<file path="src/rtl/pll_clk_monitor.sv">
`timescale 1ns/1ps
// Monitors the PLL lock and two PLL output clocks from the clk_tb domain. It counts edges per
// window once lock has settled and raises sticky flags for lock loss and out-of-tolerance counts.
module pll_clk_monitor #(
    parameter int unsigned WINDOW_CYCLES = 1000,
    parameter int unsigned LOCK_SETTLE   = 64,
    parameter int unsigned EXP_CNT2      = 50,
    parameter int unsigned EXP_CNT3      = 100,
    parameter int unsigned TOL           = 2,
    parameter int unsigned CNT_W         = 16
) (
    input  logic             clk_tb,
    input  logic             rst_n,
    input  logic             meas_en,
    input  logic             clr_err,
    input  logic             pll_lock,
    input  logic             clkout2,
    input  logic             clkout3,
    output logic [CNT_W-1:0] cnt2,
    output logic [CNT_W-1:0] cnt3,
    output logic             meas_valid,
    output logic             freq_err2,
    output logic             freq_err3,
    output logic             lock_err,
    output logic [1:0]       relock_cnt,
    output logic             err_chk,
    output logic [2:0]       results_cnt,
    output logic [1:0]       state
);

    localparam int unsigned WIN_W = (WINDOW_CYCLES > 1) ? $clog2(WINDOW_CYCLES) : 1;
    localparam int unsigned SET_W = (LOCK_SETTLE > 1) ? $clog2(LOCK_SETTLE) : 1;
    localparam logic [WIN_W-1:0] WIN_LAST = WIN_W'(WINDOW_CYCLES - 1);
    localparam logic [SET_W-1:0] SET_LAST = SET_W'(LOCK_SETTLE - 1);
    // Signed bounds so a small expected count cannot wrap below zero.
    localparam longint LO2 = longint'(EXP_CNT2) - longint'(TOL);
    localparam longint HI2 = longint'(EXP_CNT2) + longint'(TOL);
    localparam longint LO3 = longint'(EXP_CNT3) - longint'(TOL);
    localparam longint HI3 = longint'(EXP_CNT3) + longint'(TOL);

    typedef enum logic [1:0] {
        StIdle     = 2'd0,
        StWaitLock = 2'd1,
        StSettle   = 2'd2,
        StMeasure  = 2'd3
    } state_e;

    function automatic logic [CNT_W-1:0] sat_inc(input logic [CNT_W-1:0] c, input logic inc);
        return (inc && (c != {CNT_W{1'b1}})) ? c + CNT_W'(1) : c;
    endfunction

    function automatic logic out_of_tol(input logic [CNT_W-1:0] c, input longint lo,
                                        input longint hi);
        longint v;
        v = longint'(c);
        return (v < lo) || (v > hi);
    endfunction

    logic [2:0]       lock_sync_q, c2_sync_q, c3_sync_q;
    logic             lock_s, lock_rise, c2_rise, c3_rise, lock_lost;
    state_e           state_q;
    logic [SET_W-1:0] settle_q;
    logic [WIN_W-1:0] win_q;
    logic [CNT_W-1:0] edge2_q, edge3_q, edge2_nxt, edge3_nxt;

    always_ff @(posedge clk_tb or negedge rst_n) begin
        if (!rst_n) begin
            lock_sync_q <= '0;
            c2_sync_q   <= '0;
            c3_sync_q   <= '0;
        end else begin
            lock_sync_q <= {lock_sync_q[1:0], pll_lock};
            c2_sync_q   <= {c2_sync_q[1:0], clkout2};
            c3_sync_q   <= {c3_sync_q[1:0], clkout3};
        end
    end

    always_comb begin
        lock_s    = lock_sync_q[1];
        lock_rise = lock_sync_q[1] & ~lock_sync_q[2];
        c2_rise   = c2_sync_q[1] & ~c2_sync_q[2];
        c3_rise   = c3_sync_q[1] & ~c3_sync_q[2];
        lock_lost = ((state_q == StSettle) || (state_q == StMeasure)) && !lock_s;
        edge2_nxt = sat_inc(edge2_q, c2_rise);
        edge3_nxt = sat_inc(edge3_q, c3_rise);
    end

    always_ff @(posedge clk_tb or negedge rst_n) begin
        if (!rst_n) begin
            state_q    <= StIdle;
            settle_q   <= '0;
            win_q      <= '0;
            edge2_q    <= '0;
            edge3_q    <= '0;
            cnt2       <= '0;
            cnt3       <= '0;
            meas_valid <= 1'b0;
            freq_err2  <= 1'b0;
            freq_err3  <= 1'b0;
            lock_err   <= 1'b0;
        end else begin
            meas_valid <= 1'b0;
            if (lock_lost) begin
                lock_err <= 1'b1;
            end
            if (!meas_en) begin
                state_q <= StIdle;
            end else begin
                case (state_q)
                    StIdle: state_q <= StWaitLock;
                    StWaitLock: begin
                        if (lock_s) begin
                            state_q  <= StSettle;
                            settle_q <= '0;
                        end
                    end
                    StSettle: begin
                        if (!lock_s) begin
                            state_q <= StWaitLock;
                        end else if (settle_q == SET_LAST) begin
                            state_q <= StMeasure;
                            win_q   <= '0;
                            edge2_q <= '0;
                            edge3_q <= '0;
                        end else begin
                            settle_q <= settle_q + SET_W'(1);
                        end
                    end
                    StMeasure: begin
                        if (!lock_s) begin
                            state_q <= StWaitLock;
                        end else if (win_q == WIN_LAST) begin
                            // Latch includes an edge detected in the final window cycle.
                            cnt2       <= edge2_nxt;
                            cnt3       <= edge3_nxt;
                            edge2_q    <= '0;
                            edge3_q    <= '0;
                            win_q      <= '0;
                            meas_valid <= 1'b1;
                            if (out_of_tol(edge2_nxt, LO2, HI2)) freq_err2 <= 1'b1;
                            if (out_of_tol(edge3_nxt, LO3, HI3)) freq_err3 <= 1'b1;
                        end else begin
                            win_q   <= win_q + WIN_W'(1);
                            edge2_q <= edge2_nxt;
                            edge3_q <= edge3_nxt;
                        end
                    end
                    default: state_q <= StIdle;
                endcase
            end
            if (clr_err) begin
                freq_err2 <= 1'b0;
                freq_err3 <= 1'b0;
                lock_err  <= 1'b0;
            end
        end
    end

    always_ff @(posedge clk_tb or negedge rst_n) begin
        if (!rst_n) begin
            relock_cnt  <= '0;
            err_chk     <= 1'b0;
            results_cnt <= '0;
        end else if (clr_err) begin
            // err_chk is cleared too so a stale value cannot bump the tally after the clear.
            relock_cnt  <= '0;
            err_chk     <= 1'b0;
            results_cnt <= '0;
        end else begin
            if (lock_rise && (relock_cnt != 2'd3)) begin
                relock_cnt <= relock_cnt + 2'd1;
            end
            err_chk <= freq_err2 | freq_err3 | lock_err;
            if (results_cnt == 3'd7) begin
                results_cnt <= 3'd4;
            end else if (err_chk) begin
                results_cnt <= results_cnt + 3'd1;
            end
        end
    end

    assign state = state_q;

endmodule
</file>
<file path="config.mk">
export PLATFORM = asap7
export DESIGN_NAME = pll_clk_monitor
export DESIGN_NICKNAME = d
export VERILOG_FILES = /design/src/rtl/pll_clk_monitor.sv
export SDC_FILE = /design/constraint.sdc
export NUM_CORES = 1
export LEC_CHECK = 0
export ABC_CLOCK_PERIOD_IN_PS = 680
export BUFFER_PORTS_ARGS = -buffer_cell BUFx2_ASAP7_75t_R
export CORE_AREA = 0.8 0.8 18.9 19.1
export CORNER = WC
export CTS_BUF_LIST = BUFx4_ASAP7_75t_R
export CTS_CLUSTER_SIZE = 20
export DETAILED_ROUTE_END_ITERATION = 8
export DIE_AREA = 0 0 19.7 19.9
export REMOVE_ABC_BUFFERS = 1
export SYNTH_ARGS = -nofsm -noshare
export SYNTH_HDL_FRONTEND = slang
export SYNTH_SLANG_ARGS = --single-unit
export TNS_END_PERCENT = 100
</file>
<file path="constraint.sdc">
# times in ps, capacitances in fF
create_clock -name clk_tb -period 680 [get_ports clk_tb]
set_input_delay 34 -clock clk_tb [delete_from_list [all_inputs] [get_ports clk_tb]]
set_output_delay 34 -clock clk_tb [all_outputs]
set_load 0.5 [all_outputs]
</file>
==> results of run 1 <==
-- cells in the mapped netlist (all sizes together) --
| cell | n | area [um^2] |
|---|---|---|
| OR2 | 10 | 0.875 |
| NAND2 | 11 | 0.962 |
| OAI22 | 4 | 0.583 |
| NAND3 | 1 | 0.160 |
| AO32 | 12 | 1.40 |
| BUF | 33 | 2.52 |
| OA221 | 1 | 0.233 |
| AND4 | 4 | 0.408 |
| XNOR2 | 19 | 3.08 |
| AO21 | 60 | 5.25 |
| AOI22 | 3 | 0.437 |
| OA211 | 7 | 0.816 |
| NOR3 | 5 | 0.802 |
| DFFASRHQN | 101 | 38.3 |
| AND3 | 25 | 2.19 |
| AOI211 | 3 | 0.525 |
| AND2 | 32 | 2.80 |
| XOR2 | 8 | 1.28 |
| AOI21 | 7 | 0.816 |
| OR3 | 27 | 2.36 |
| AND5 | 3 | 0.350 |
| AO22 | 7 | 0.919 |
| OR4 | 20 | 2.10 |
| NOR2 | 18 | 1.57 |
| OR5 | 11 | 1.28 |
| AO211 | 1 | 0.233 |
| INV | 91 | 3.98 |
| AOI221 | 1 | 0.204 |
| OA21 | 18 | 1.84 |
| TIEHI | 1 | 0.0437 |
| OAI21 | 22 | 2.57 |
-- per-layer routing --
| layer | vias up | global-route usage (%) | routed length, um |
|---|---|---|---|
| M2 | 3226 | 12.6 | 714 |
| M7 | - | 0 | 0 |
| M6 | 0 | 0 | 0 |
| M4 | 37 | 1.85 | 111 |
| M3 | 208 | 10.3 | 804 |
| M1 | 2137 | - | - |
| M5 | 0 | 0.882 | 21 |
-- where the power goes --
| group | leakage, uW | total [uW] | switching [uW] | internal, uW |
|---|---|---|---|---|
| Combinational | 0.716 | 57.3 | 27.6 | 29.1 |
| Sequential | 0.214 | 130 | 18.3 | 112 |
| Clock | 0.0285 | 77.8 | 52.8 | 24.9 |
| Total | 0.959 | 265 | 98.7 | 166 |
-- worst min-delay path by stage --
stage          depth (start not counted)  slack [ps]                endpoint
2_1_floorplan                          0           6  c2_sync_q[0]$_DFF_PN0_
3_3_place_gp                           1          41  c2_sync_q[0]$_DFF_PN0_
3_5_place_dp                           1          41  c3_sync_q[0]$_DFF_PN0_
4_1_cts                                4         0.7    state[0]$_DFFE_PN0P_
5_1_grt                                4           3    state[1]$_DFFE_PN0P_
6_report                               4           5       err_chk$_DFF_PN0_
-- registers in the layout, summed over array words and instances, names as in the netlist --
| register | cells |
|---|---|
| freq_err2 | 1 |
| settle_q | 6 |
| cnt3 | 16 |
| state | 2 |
| err_chk | 1 |
| cnt2 | 16 |
| lock_err | 1 |
| edge2_q | 16 |
| edge3_q | 16 |
| relock_cnt | 2 |
| win_q | 10 |
| results_cnt | 3 |
| freq_err3 | 1 |
| lock_sync_q | 3 |
| c2_sync_q | 3 |
| c3_sync_q | 3 |
| meas_valid | 1 |
-- repair_timing --
action,CTS,global route
hold buffers,20,1
endpoints found under the setup margin,0,0
hold endpoints to repair,55,1
-- layout by cell type, fill, tap and decap left out, types with 2 or more instances in the layout --
master,Yosys,routed
AND3x1,25,25
BUFx4,0,10
TIEHIx1,1,101
NOR2x1,18,18
OR5x1,11,11
INVx1,91,90
XNOR2x2,17,17
NAND2x1,11,11
XOR2x2,8,8
OR3x1,27,27
AND5x1,3,3
AOI22x1,3,3
OR4x2,4,4
DFFASRHQNx1,101,101
AOI211x1,3,3
AND4x1,4,4
INVx5,0,2
AND2x2,32,32
INVx2,0,2
AOI21x1,7,7
AO21x1,60,60
OR4x1,16,16
NOR3x1,5,5
OAI22x1,4,4
INVx8,0,2
BUFx2,29,77
OR2x2,10,10
AO22x1,7,7
XNOR2x1,2,2
OAI21x1,22,22
CKINVDCx5p33,0,2
OA21x2,18,18
OA211x2,7,7
AO32x1,12,12
-- cell type report --
cell class / instances / area share (%)
well taps: 134 / 4.12
multi-input cells: 340 / 38.0
clock buffers: 9 / 0.969
repair buffers: 81 / 6.40
flip-flops and latches: 101 / 40.4
inverters: 91 / 4.21
tie cells: 101 / 4.66
clock inverters: 7 / 1.26
-- worst reg2reg max path: cells and delay by family (launching register included) --
family                 cells  stage delay [ps]
AOI/OAI and AO/OA          2              118
DFF                        1              123
buffers and inverters      2              116
and+or+nand+nor            3              195
-- cells by family after synthesis --
logic type	synth area share (%)
compound gates	19.6
other cells	0.0541
flops	47.3
buf+inv	8.04
xor+xnor	5.39
simple gates	19.6
-- through the flow --
stage,instance area [um^2],utilization [%],hold WS (ps),TNS (ps),worst slack (ps)
after CTS,94.8,29.0,0.724,0,113
after detailed placement,91.1,27.8,41.0,0,120
after global routing,94.8,29.0,3.43,0,98.5
final,94.8,29.0,5.28,0,102
after global placement,91.1,27.8,41.0,0,126
after floorplan,82.7,-,5.75,-1680,-98.0
==> qor.yml, run 1 <==
hold_path:
  worstHoldStart: "clr_err"
  hold_class: "in -> reg"
timing:
  slew_viol_final: 0
  hold_viol: 0
  fmax_mhz: 1730
  slew_headroom_pct: 19.8
  final.period_utilization_pct: 85.0
  post-route-min-period_ps: 578
  finalSetupViolCount: 0
  skew_ps: 11.6
  worstMarginPinSlew_ps: 257
  rsz0062_at_grt: "no"
setup_path:
  worstSetupEndpointType: "flip-flop"
  path_buf_inv: 2
  crit_cells: 7
  cp.arrival_ps: 652
  rr_endpoint: "freq_err3$_DFFE_PN0P_"
  reg2reg_slack_ps: 102
  crit_slowest_cell: "DFFASRHQNx1"
  critPathMaxFanout: 39
  crit_top_cell: "OR5x1"
  worstSetupStartpointType: "flip-flop"
  critPathRequiredTime_ps: 754
  crit_start: "win_q[2]$_DFFE_PN0P_"
  cp_top_family: "simple AND/OR/NAND/NOR gates"
  crit_end: "freq_err3$_DFFE_PN0P_"
  crit_chain: "OR5x1 -> OR5x1 -> INVx1 -> NAND2x1 -> BUFx2 -> AO21x1 -> AOI21x1"
  critPathKind: "reg -> reg"
  worstRegToRegCells: 7
  slowest_delay_ps: 123
  r2r-start: "win_q[2]$_DFFE_PN0P_"
clock_tree:
  cts.htree.levels: 3
  cts_buffers: 9
  clk_pin_slew_ps: 48
  root_buffer: "BUFx4"
  clk_path_buf_depth: 2
  cts_setup_buffers: 0
  cts_sinks: 101
  insertion_delay_ps: 104
  cts_tree: "built"
logic_synthesis:
  ys_warn_count: 1
  ys_types: 35
  synthesis.area_um2: 80.9
  synth_cells: 566
  seq_area_frac_synth_pct: 47.3
  syn_area_per_cell_um2: 0.143
  yosys_register_bits: 101
floorplan:
  io_pins: 51
  dieWidth_um: 19.7
  core_area_um2: 327
  dieArea_um2: 392
  chipHeight_um: 19.9
  initial_core_util_pct: 24.7
  fp-row-count: 67
detailed_routing:
  drtIter0Drc: 161
  first_pass_iters: 3
  drc: 0
  viasPerCell: 6.49
  ant_nets: 0
  drt-total-wl_um: 1650
  post_drt_wl_per_cell_um: 1.91
  vias: 5608
power_and_ir_drop:
  powerDensity_nw_per_um2: 2800
  power_leakage_uw: 0.959
  power_uw: 265
  worst_ir_drop_vdd_v: 0.000871
cells_and_area:
  register_area_um2: 38.3
  antenna_cells: 0
  nNetsFinal: 732
  area_growth_pct: 17.3
  multi_input_area_um2: 36.0
  drive_above_1_share_pct: 26.8
  num-fill-cells: 1497
  stdcell_count: 864
flow_run:
  cap_violations: 0
placed_design:
  gp_congestion: 0.535
  dp_hpwl_um: 1180
  post-place-cells: 827
  io_buffers: 50
grt:
  grt_pass1_wl_um: 2600
  grt_max_degree: 56
  grt_overflow: 0
  grt_pass1_vias: 5019
  grt_util_all_layers_pct: 5.25
status:
  status: "finished clean"
Power figures use the tool's default switching activity.
==> run 2: changes to the inputs <==
Settings changed: CELL_PAD_IN_SITES_DETAIL_PLACEMENT set to 1, CELL_PAD_IN_SITES_GLOBAL_PLACEMENT set to 1, PLACE_DENSITY_LB_ADDON set to 0.1.
==> qor.yml, run 2 (same netlist as run 1, synthesis figures left out) <==
power_and_ir_drop:
  combPwrFrac_pct: 22.1  # +0.5 points
  p_clk_share_pct: 28.0  # -1.3 points
  switchingPower_uw: 95.6  # -3.1%
  power_leakage_uw: 0.951  # -0.87%
  pwr-share-seq_pct: 49.9  # +0.9 points
  worst_ir_drop_vdd_v: 0.000863  # -0.86%
  power_uw: 261  # -1.5%
  powerDensity_nw_per_um2: 2770  # -0.78%
  internal_power_uw: 165  # -0.55%
  switching_share_pct: 36.6  # -0.60 points
hold_path:
  hold_class: "in -> reg"
  holdPathEnd: "state[1]$_DFFE_PN0P_"
  holdPathStages: 4  # unchanged
  worstHoldStart: "meas_en"
grt:
  grt_pass1_wl_um: 2990  # +15%
  grt_pass1_vias: 5435  # +8.3%
  grt_overflow: 0  # unchanged
  grt_util_all_layers_pct: 6.16  # +0.91 points
  grt_max_degree: 64  # +14%
clock_tree:
  cts_tree: "built"
  cts_buffers: 9  # unchanged
  clk_pin_slew_ps: 48  # about the same
  cts_setup_buffers: 0  # unchanged
  cts_sinks: 101  # unchanged
  cts.htree.levels: 3  # unchanged
  insertion_delay_ps: 102  # -2 ps
  root_buffer: "BUFx4"
  clk_path_buf_depth: 2  # unchanged
timing:
  final.period_utilization_pct: 84.3  # -0.68 points
  skew_ps: 8.44  # -3.18 ps
  setup_ws_ps: 107  # +4.61 ps
  rsz0062_at_grt: "no"
  worstMarginPinSlew_ps: 240  # -16.7 ps
  hold_viol: 0  # unchanged
  slew_viol_final: 0  # unchanged
  hold_slack_ps: 14.2  # +8.88 ps
  slew_headroom_pct: 25.0  # +5.2 points
  post-route-min-period_ps: 573  # -4.61 ps
  finalSetupViolCount: 0  # unchanged
  fmax_mhz: 1740  # +0.80%
  tns_ps: 0  # unchanged
floorplan:
  dieArea_um2: 392  # unchanged
  chipHeight_um: 19.9  # unchanged
  dieWidth_um: 19.7  # unchanged
  fp-row-count: 67  # unchanged
  io_pins: 51  # unchanged
  initial_core_util_pct: 24.7  # unchanged
  core_area_um2: 327  # unchanged
flow_run:
  cap_violations: 0  # unchanged
placed_design:
  io_buffers: 50  # unchanged
  place_ws_ps: 109  # -10.7 ps
  dp_hpwl_um: 1320  # +13%
  gp_congestion: 0.546  # +2.0%
cells_and_area:
  antenna_cells: 0  # unchanged
  nNetsFinal: 732  # unchanged
  final_cell_mix: "DFFASRHQNx1, TIEHIx1, INVx1, BUFx2, AO21x1"
  area_growth_pct: 16.4
  drive_above_1_share_pct: 26.8  # unchanged
detailed_routing:
  dr_wl_m3_um: 923  # +15%
  m4WireLength_um: 91  # -18%
  first_pass_iters: 2  # -1
  post_drt_wl_per_cell_um: 2.22  # +16%
  drt-total-wl_um: 1920  # +16%
  top_layer_used: "M5"
  drtIter0Drc: 106  # -34%
  ant_nets: 0  # unchanged
  viasPerCell: 6.63  # +2.2%
  drc: 0  # unchanged
  drt-m2-wl_um: 859  # +20%
  vias: 5730  # +2.2%
setup_path:
  worstSetupEndpointType: "flip-flop"
  rr_endpoint: "win_q[8]$_DFFE_PN0P_"
  critPathMaxFanout: 14  # -64%
  reg2reg_slack_ps: 107  # +5 ps
  worstSetupStartpointType: "flip-flop"
  critPathRequiredTime_ps: 756  # +2 ps
  cp.arrival_ps: 649  # -3 ps
  critPathKind: "reg -> reg"
  r2r-start: "settle_q[0]$_DFFE_PN0P_"
  worstRegToRegCells: 6  # -1
status:
  status: "finished clean"
run 2: per-layer routing:
layer,global-route usage (%),vias to the layer above
M5,1.82,0
M3,12.2,172
M7,0,-
M2,14.6,3378
M6,0,0
M4,1.47,42
M1,-,2138
run 2: critical path, cell delays in order (launching register included):
cell	delay [ps]
DFFASRHQNx1	135
OR5x1	89
OA21x2	49
OR3x1	95
OR5x1	94
XOR2x2	56
AND2x2	28
run 2: power by group through the flow:
stage	combinational [uW]	sequential, uW	clock (uW)
detailed placement	56.6	133	0
floorplan	44.5	132	0
global placement	56.6	133	0
finish	57.7	130	73.2
CTS	58.3	130	77.2
global route	61.6	132	81.6
run 2: layout make-up:
| cell class | instances | area [um^2] |
|---|---|---|
| Fill cell | 1759 | 233 |
| Sequential cell | 101 | 38.3 |
| Multi-Input combinational cell | 340 | 36.0 |
| Timing Repair Buffer | 81 | 5.99 |
| Tie cell | 101 | 4.42 |
| Inverter | 91 | 3.99 |
| Tap cell | 134 | 3.91 |
| Clock buffer | 10 | 1.02 |
| Clock inverter | 6 | 0.481 |
run 2: what timing repair did:
item / 4_1_cts / 5_1_grt
resized for setup: 0 / 0
hold endpoints to repair: 72 / 0
hold buffers: 22 / 0
run 2: through the flow:
step | area, um^2 | instances | util, %
2_1_floorplan | 82.7 | 633 | -
3_3_place_gp | 91.0 | 826 | 27.8
3_5_place_dp | 91.0 | 826 | 27.8
4_1_cts | 94.1 | 864 | 28.8
5_1_grt | 94.1 | 864 | 28.8
6_report | 94.1 | 864 | 28.8
run 2: worst max-delay path by stage:
stage                                   from                    to  slack [ps]  cells after the start
global route        lock_sync_q[1]$_DFF_PN0_   cnt3[8]$_DFFE_PN0P_          80                      7
global placement     settle_q[0]$_DFFE_PN0P_  win_q[8]$_DFFE_PN0P_         120                      6
floorplan               win_q[2]$_DFFE_PN0P_   cnt2[8]$_DFFE_PN0P_         -98                      7
CTS                 lock_sync_q[1]$_DFF_PN0_   cnt3[8]$_DFFE_PN0P_         101                      7
finish               settle_q[0]$_DFFE_PN0P_  win_q[8]$_DFFE_PN0P_         107                      6
detailed placement  lock_sync_q[1]$_DFF_PN0_   cnt3[8]$_DFFE_PN0P_         109                      7
==> run 3: changes to the inputs <==
Settings changed: ABC_CLOCK_PERIOD_IN_PS 680 to 480.
Clock period 680 ps to 480 ps, I/O delays scaled along.
==> qor.yml, run 3 (same netlist as run 1, synthesis figures left out) <==
power_and_ir_drop:
  internal_power_uw: 247  # +50%
  power_leakage_uw: 1.16  # +22%
  switchingPower_uw: 142  # +48%
  switching_share_pct: 36.3  # -0.29 points
  pwr-share-seq_pct: 43.1  # -6.8 points
  worst_ir_drop_vdd_v: 0.00106  # +23%
  combPwrFrac_pct: 31.1  # +9.0 points
  powerDensity_nw_per_um2: 3790  # +37%
  p_clk_share_pct: 25.8  # -2.2 points
timing:
  skew_ps: 8.96  # +0.526 ps
  rsz0062_at_grt: "yes"
  hold_viol: 0  # unchanged
  slew_headroom_pct: 57.3  # +32 points
  worstMarginPinSlew_ps: 137  # -104 ps
  finalSetupViolCount: 3  # +3
  final.period_utilization_pct: 101  # +17 points
  hold_slack_ps: 8.47  # -5.69 ps
  setup_ws_ps: -4.26  # -111 ps
  fmax_mhz: 2070  # +18%
  slew_viol_final: 0  # unchanged
  post-route-min-period_ps: 484  # -89.2 ps
setup_path:
  reg2reg_slack_ps: -4  # -111 ps
  worstSetupStartpointType: "flip-flop"
  r2r-start: "settle_q[4]$_DFFE_PN0P_"
  worstSetupEndpointType: "flip-flop"
  critPathKind: "reg -> reg"
  critPathRequiredTime_ps: 554  # -202 ps
  worstRegToRegCells: 6  # unchanged
  cp.arrival_ps: 558  # -92 ps
  rr_endpoint: "win_q[6]$_DFFE_PN0P_"
  critPathMaxFanout: 7  # -7
status:
  violations: "setup timing"
  status: "complete, but fails checks"
cells_and_area:
  antenna_cells: 0  # unchanged
  area_growth_pct: 27.3
  final_common_cell: "BUFx2"
  multi_input_area_um2: 36.2  # +0.40%
  stdcell_count: 971  # +12%
  num-fill-cells: 1882  # +7.0%
  final_cell_mix: "BUFx2, DFFASRHQNx1, TIEHIx1, INVx1, AO21x1"
  register_area_um2: 38.3  # unchanged
  final_area_um2: 103  # +9.4%
  drive_above_1_share_pct: 36.6  # +9.7 points
  nNetsFinal: 839  # +15%
floorplan:
  dieWidth_um: 19.7  # unchanged
  initial_core_util_pct: 24.7  # unchanged
  chipHeight_um: 19.9  # unchanged
  io_pins: 51  # unchanged
  fp-row-count: 67  # unchanged
  dieArea_um2: 392  # unchanged
  core_area_um2: 327  # unchanged
hold_path:
  hold_class: "in -> async"
clock_tree:
  clk_path_buf_depth: 2  # unchanged
  cts.htree.levels: 3  # unchanged
  cts_tree: "built"
  insertion_delay_ps: 100  # -2 ps
  clk_pin_slew_ps: 50  # +2 ps
  cts_buffers: 9  # unchanged
  cts_sinks: 101  # unchanged
  root_buffer: "BUFx4"
grt:
  grt_util_all_layers_pct: 6.56  # +0.40 points
  grt_overflow: 0  # unchanged
  grt_pass1_vias: 5986  # +10%
  grt_pass1_wl_um: 3210  # +7.2%
  grt_max_degree: 44  # -31%
detailed_routing:
  drc: 0  # unchanged
  drtIter0Drc: 136  # +28%
  drt-total-wl_um: 2060  # +7.5%
  viasPerCell: 6.42  # -3.3%
  vias: 6229  # +8.7%
  ant_nets: 0  # unchanged
  first_pass_iters: 3  # +1
  post_drt_wl_per_cell_um: 2.12  # -4.4%
placed_design:
  io_buffers: 50  # unchanged
  dp_hpwl_um: 1520  # +15%
  post-place-cells: 916  # +11%
  gp_congestion: 0.551  # +1.0%
  place_area_um2: 98.1  # +7.7%
flow_run:
  cap_violations: 0  # unchanged
-- run 3: cell count changes in the layout (fill, tap and decap cells not counted), sizes merged --
cell / change
BUF: +106
INV: +1
-- run 3: worst max path at each step --
stage / cells past startpoint / from / end / slack [ps]
after floorplan: 7 / win_q[2]$_DFFE_PN0P_ / cnt2[8]$_DFFE_PN0P_ / -298
after global placement: 7 / edge2_q[4]$_DFFE_PN0P_ / freq_err2$_DFFE_PN0P_ / -7
after detailed placement: 7 / edge2_q[5]$_DFFE_PN0P_ / freq_err2$_DFFE_PN0P_ / -14
after CTS: 6 / settle_q[4]$_DFFE_PN0P_ / win_q[6]$_DFFE_PN0P_ / -3
after global routing: 6 / settle_q[4]$_DFFE_PN0P_ / win_q[6]$_DFFE_PN0P_ / -15
final: 6 / settle_q[4]$_DFFE_PN0P_ / win_q[6]$_DFFE_PN0P_ / -4
-- run 3: power groups by stage --
stage	registers (uW)	logic [uW]	clock network, uW
finish	168	121	101
global route	170	128	111
CTS	169	118	104
detailed placement	173	115	0
global placement	173	114	0
floorplan	187	62.9	0
-- run 3: cell type report --
type / count / area share (%)
tie: 101 / 4.29
clock buffer: 9 / 0.892
clock inverter: 7 / 0.496
timing repair buffer: 188 / 14.3
multi-input combinational: 340 / 35.1
inverter: 91 / 3.88
sequential: 101 / 37.2
tap: 134 / 3.79
-- run 3: per-stage QoR --
stage / TNS [ps] / utilization (%) / setup WS (ps) / power [uW]
6_report: -7.27 / 31.5 / -4.26 / 390
5_1_grt: -105 / 31.5 / -14.8 / 408
4_1_cts: -4.06 / 31.1 / -3.22 / 391
3_5_place_dp: -72.7 / 30.0 / -14.0 / 288
3_3_place_gp: -32.6 / 30.0 / -7.04 / 287
2_1_floorplan: -8942 / - / -298 / 250
-- run 3: critical path, stage by stage (launching register included) --
cell         delay [ps]
DFFASRHQNx1         101
OR5x1                83
OA21x2               43
OR3x2                66
OR5x1                82
XOR2x2               55
AND2x2               28
-- run 3: per-layer routing --
metal / global-route usage (%) / up-vias / wire length [um]
M4: 1.51 / 35 / 95
M5: 1.41 / 0 / 37
M6: 0 / 0 / 0
M3: 13.2 / 211 / 1000
M1: - / 2351 / -
M2: 15.8 / 3632 / 924
M7: 0 / - / 0
-- run 3: timing repair --
action | 4_1_cts | 5_1_grt
setup buffers | 7 | 10
setup endpoints to repair | 22 | 38
hold buffers | 22 | 0
pin swaps | 10 | 15
endpoints found under the hold margin | 51 | 0
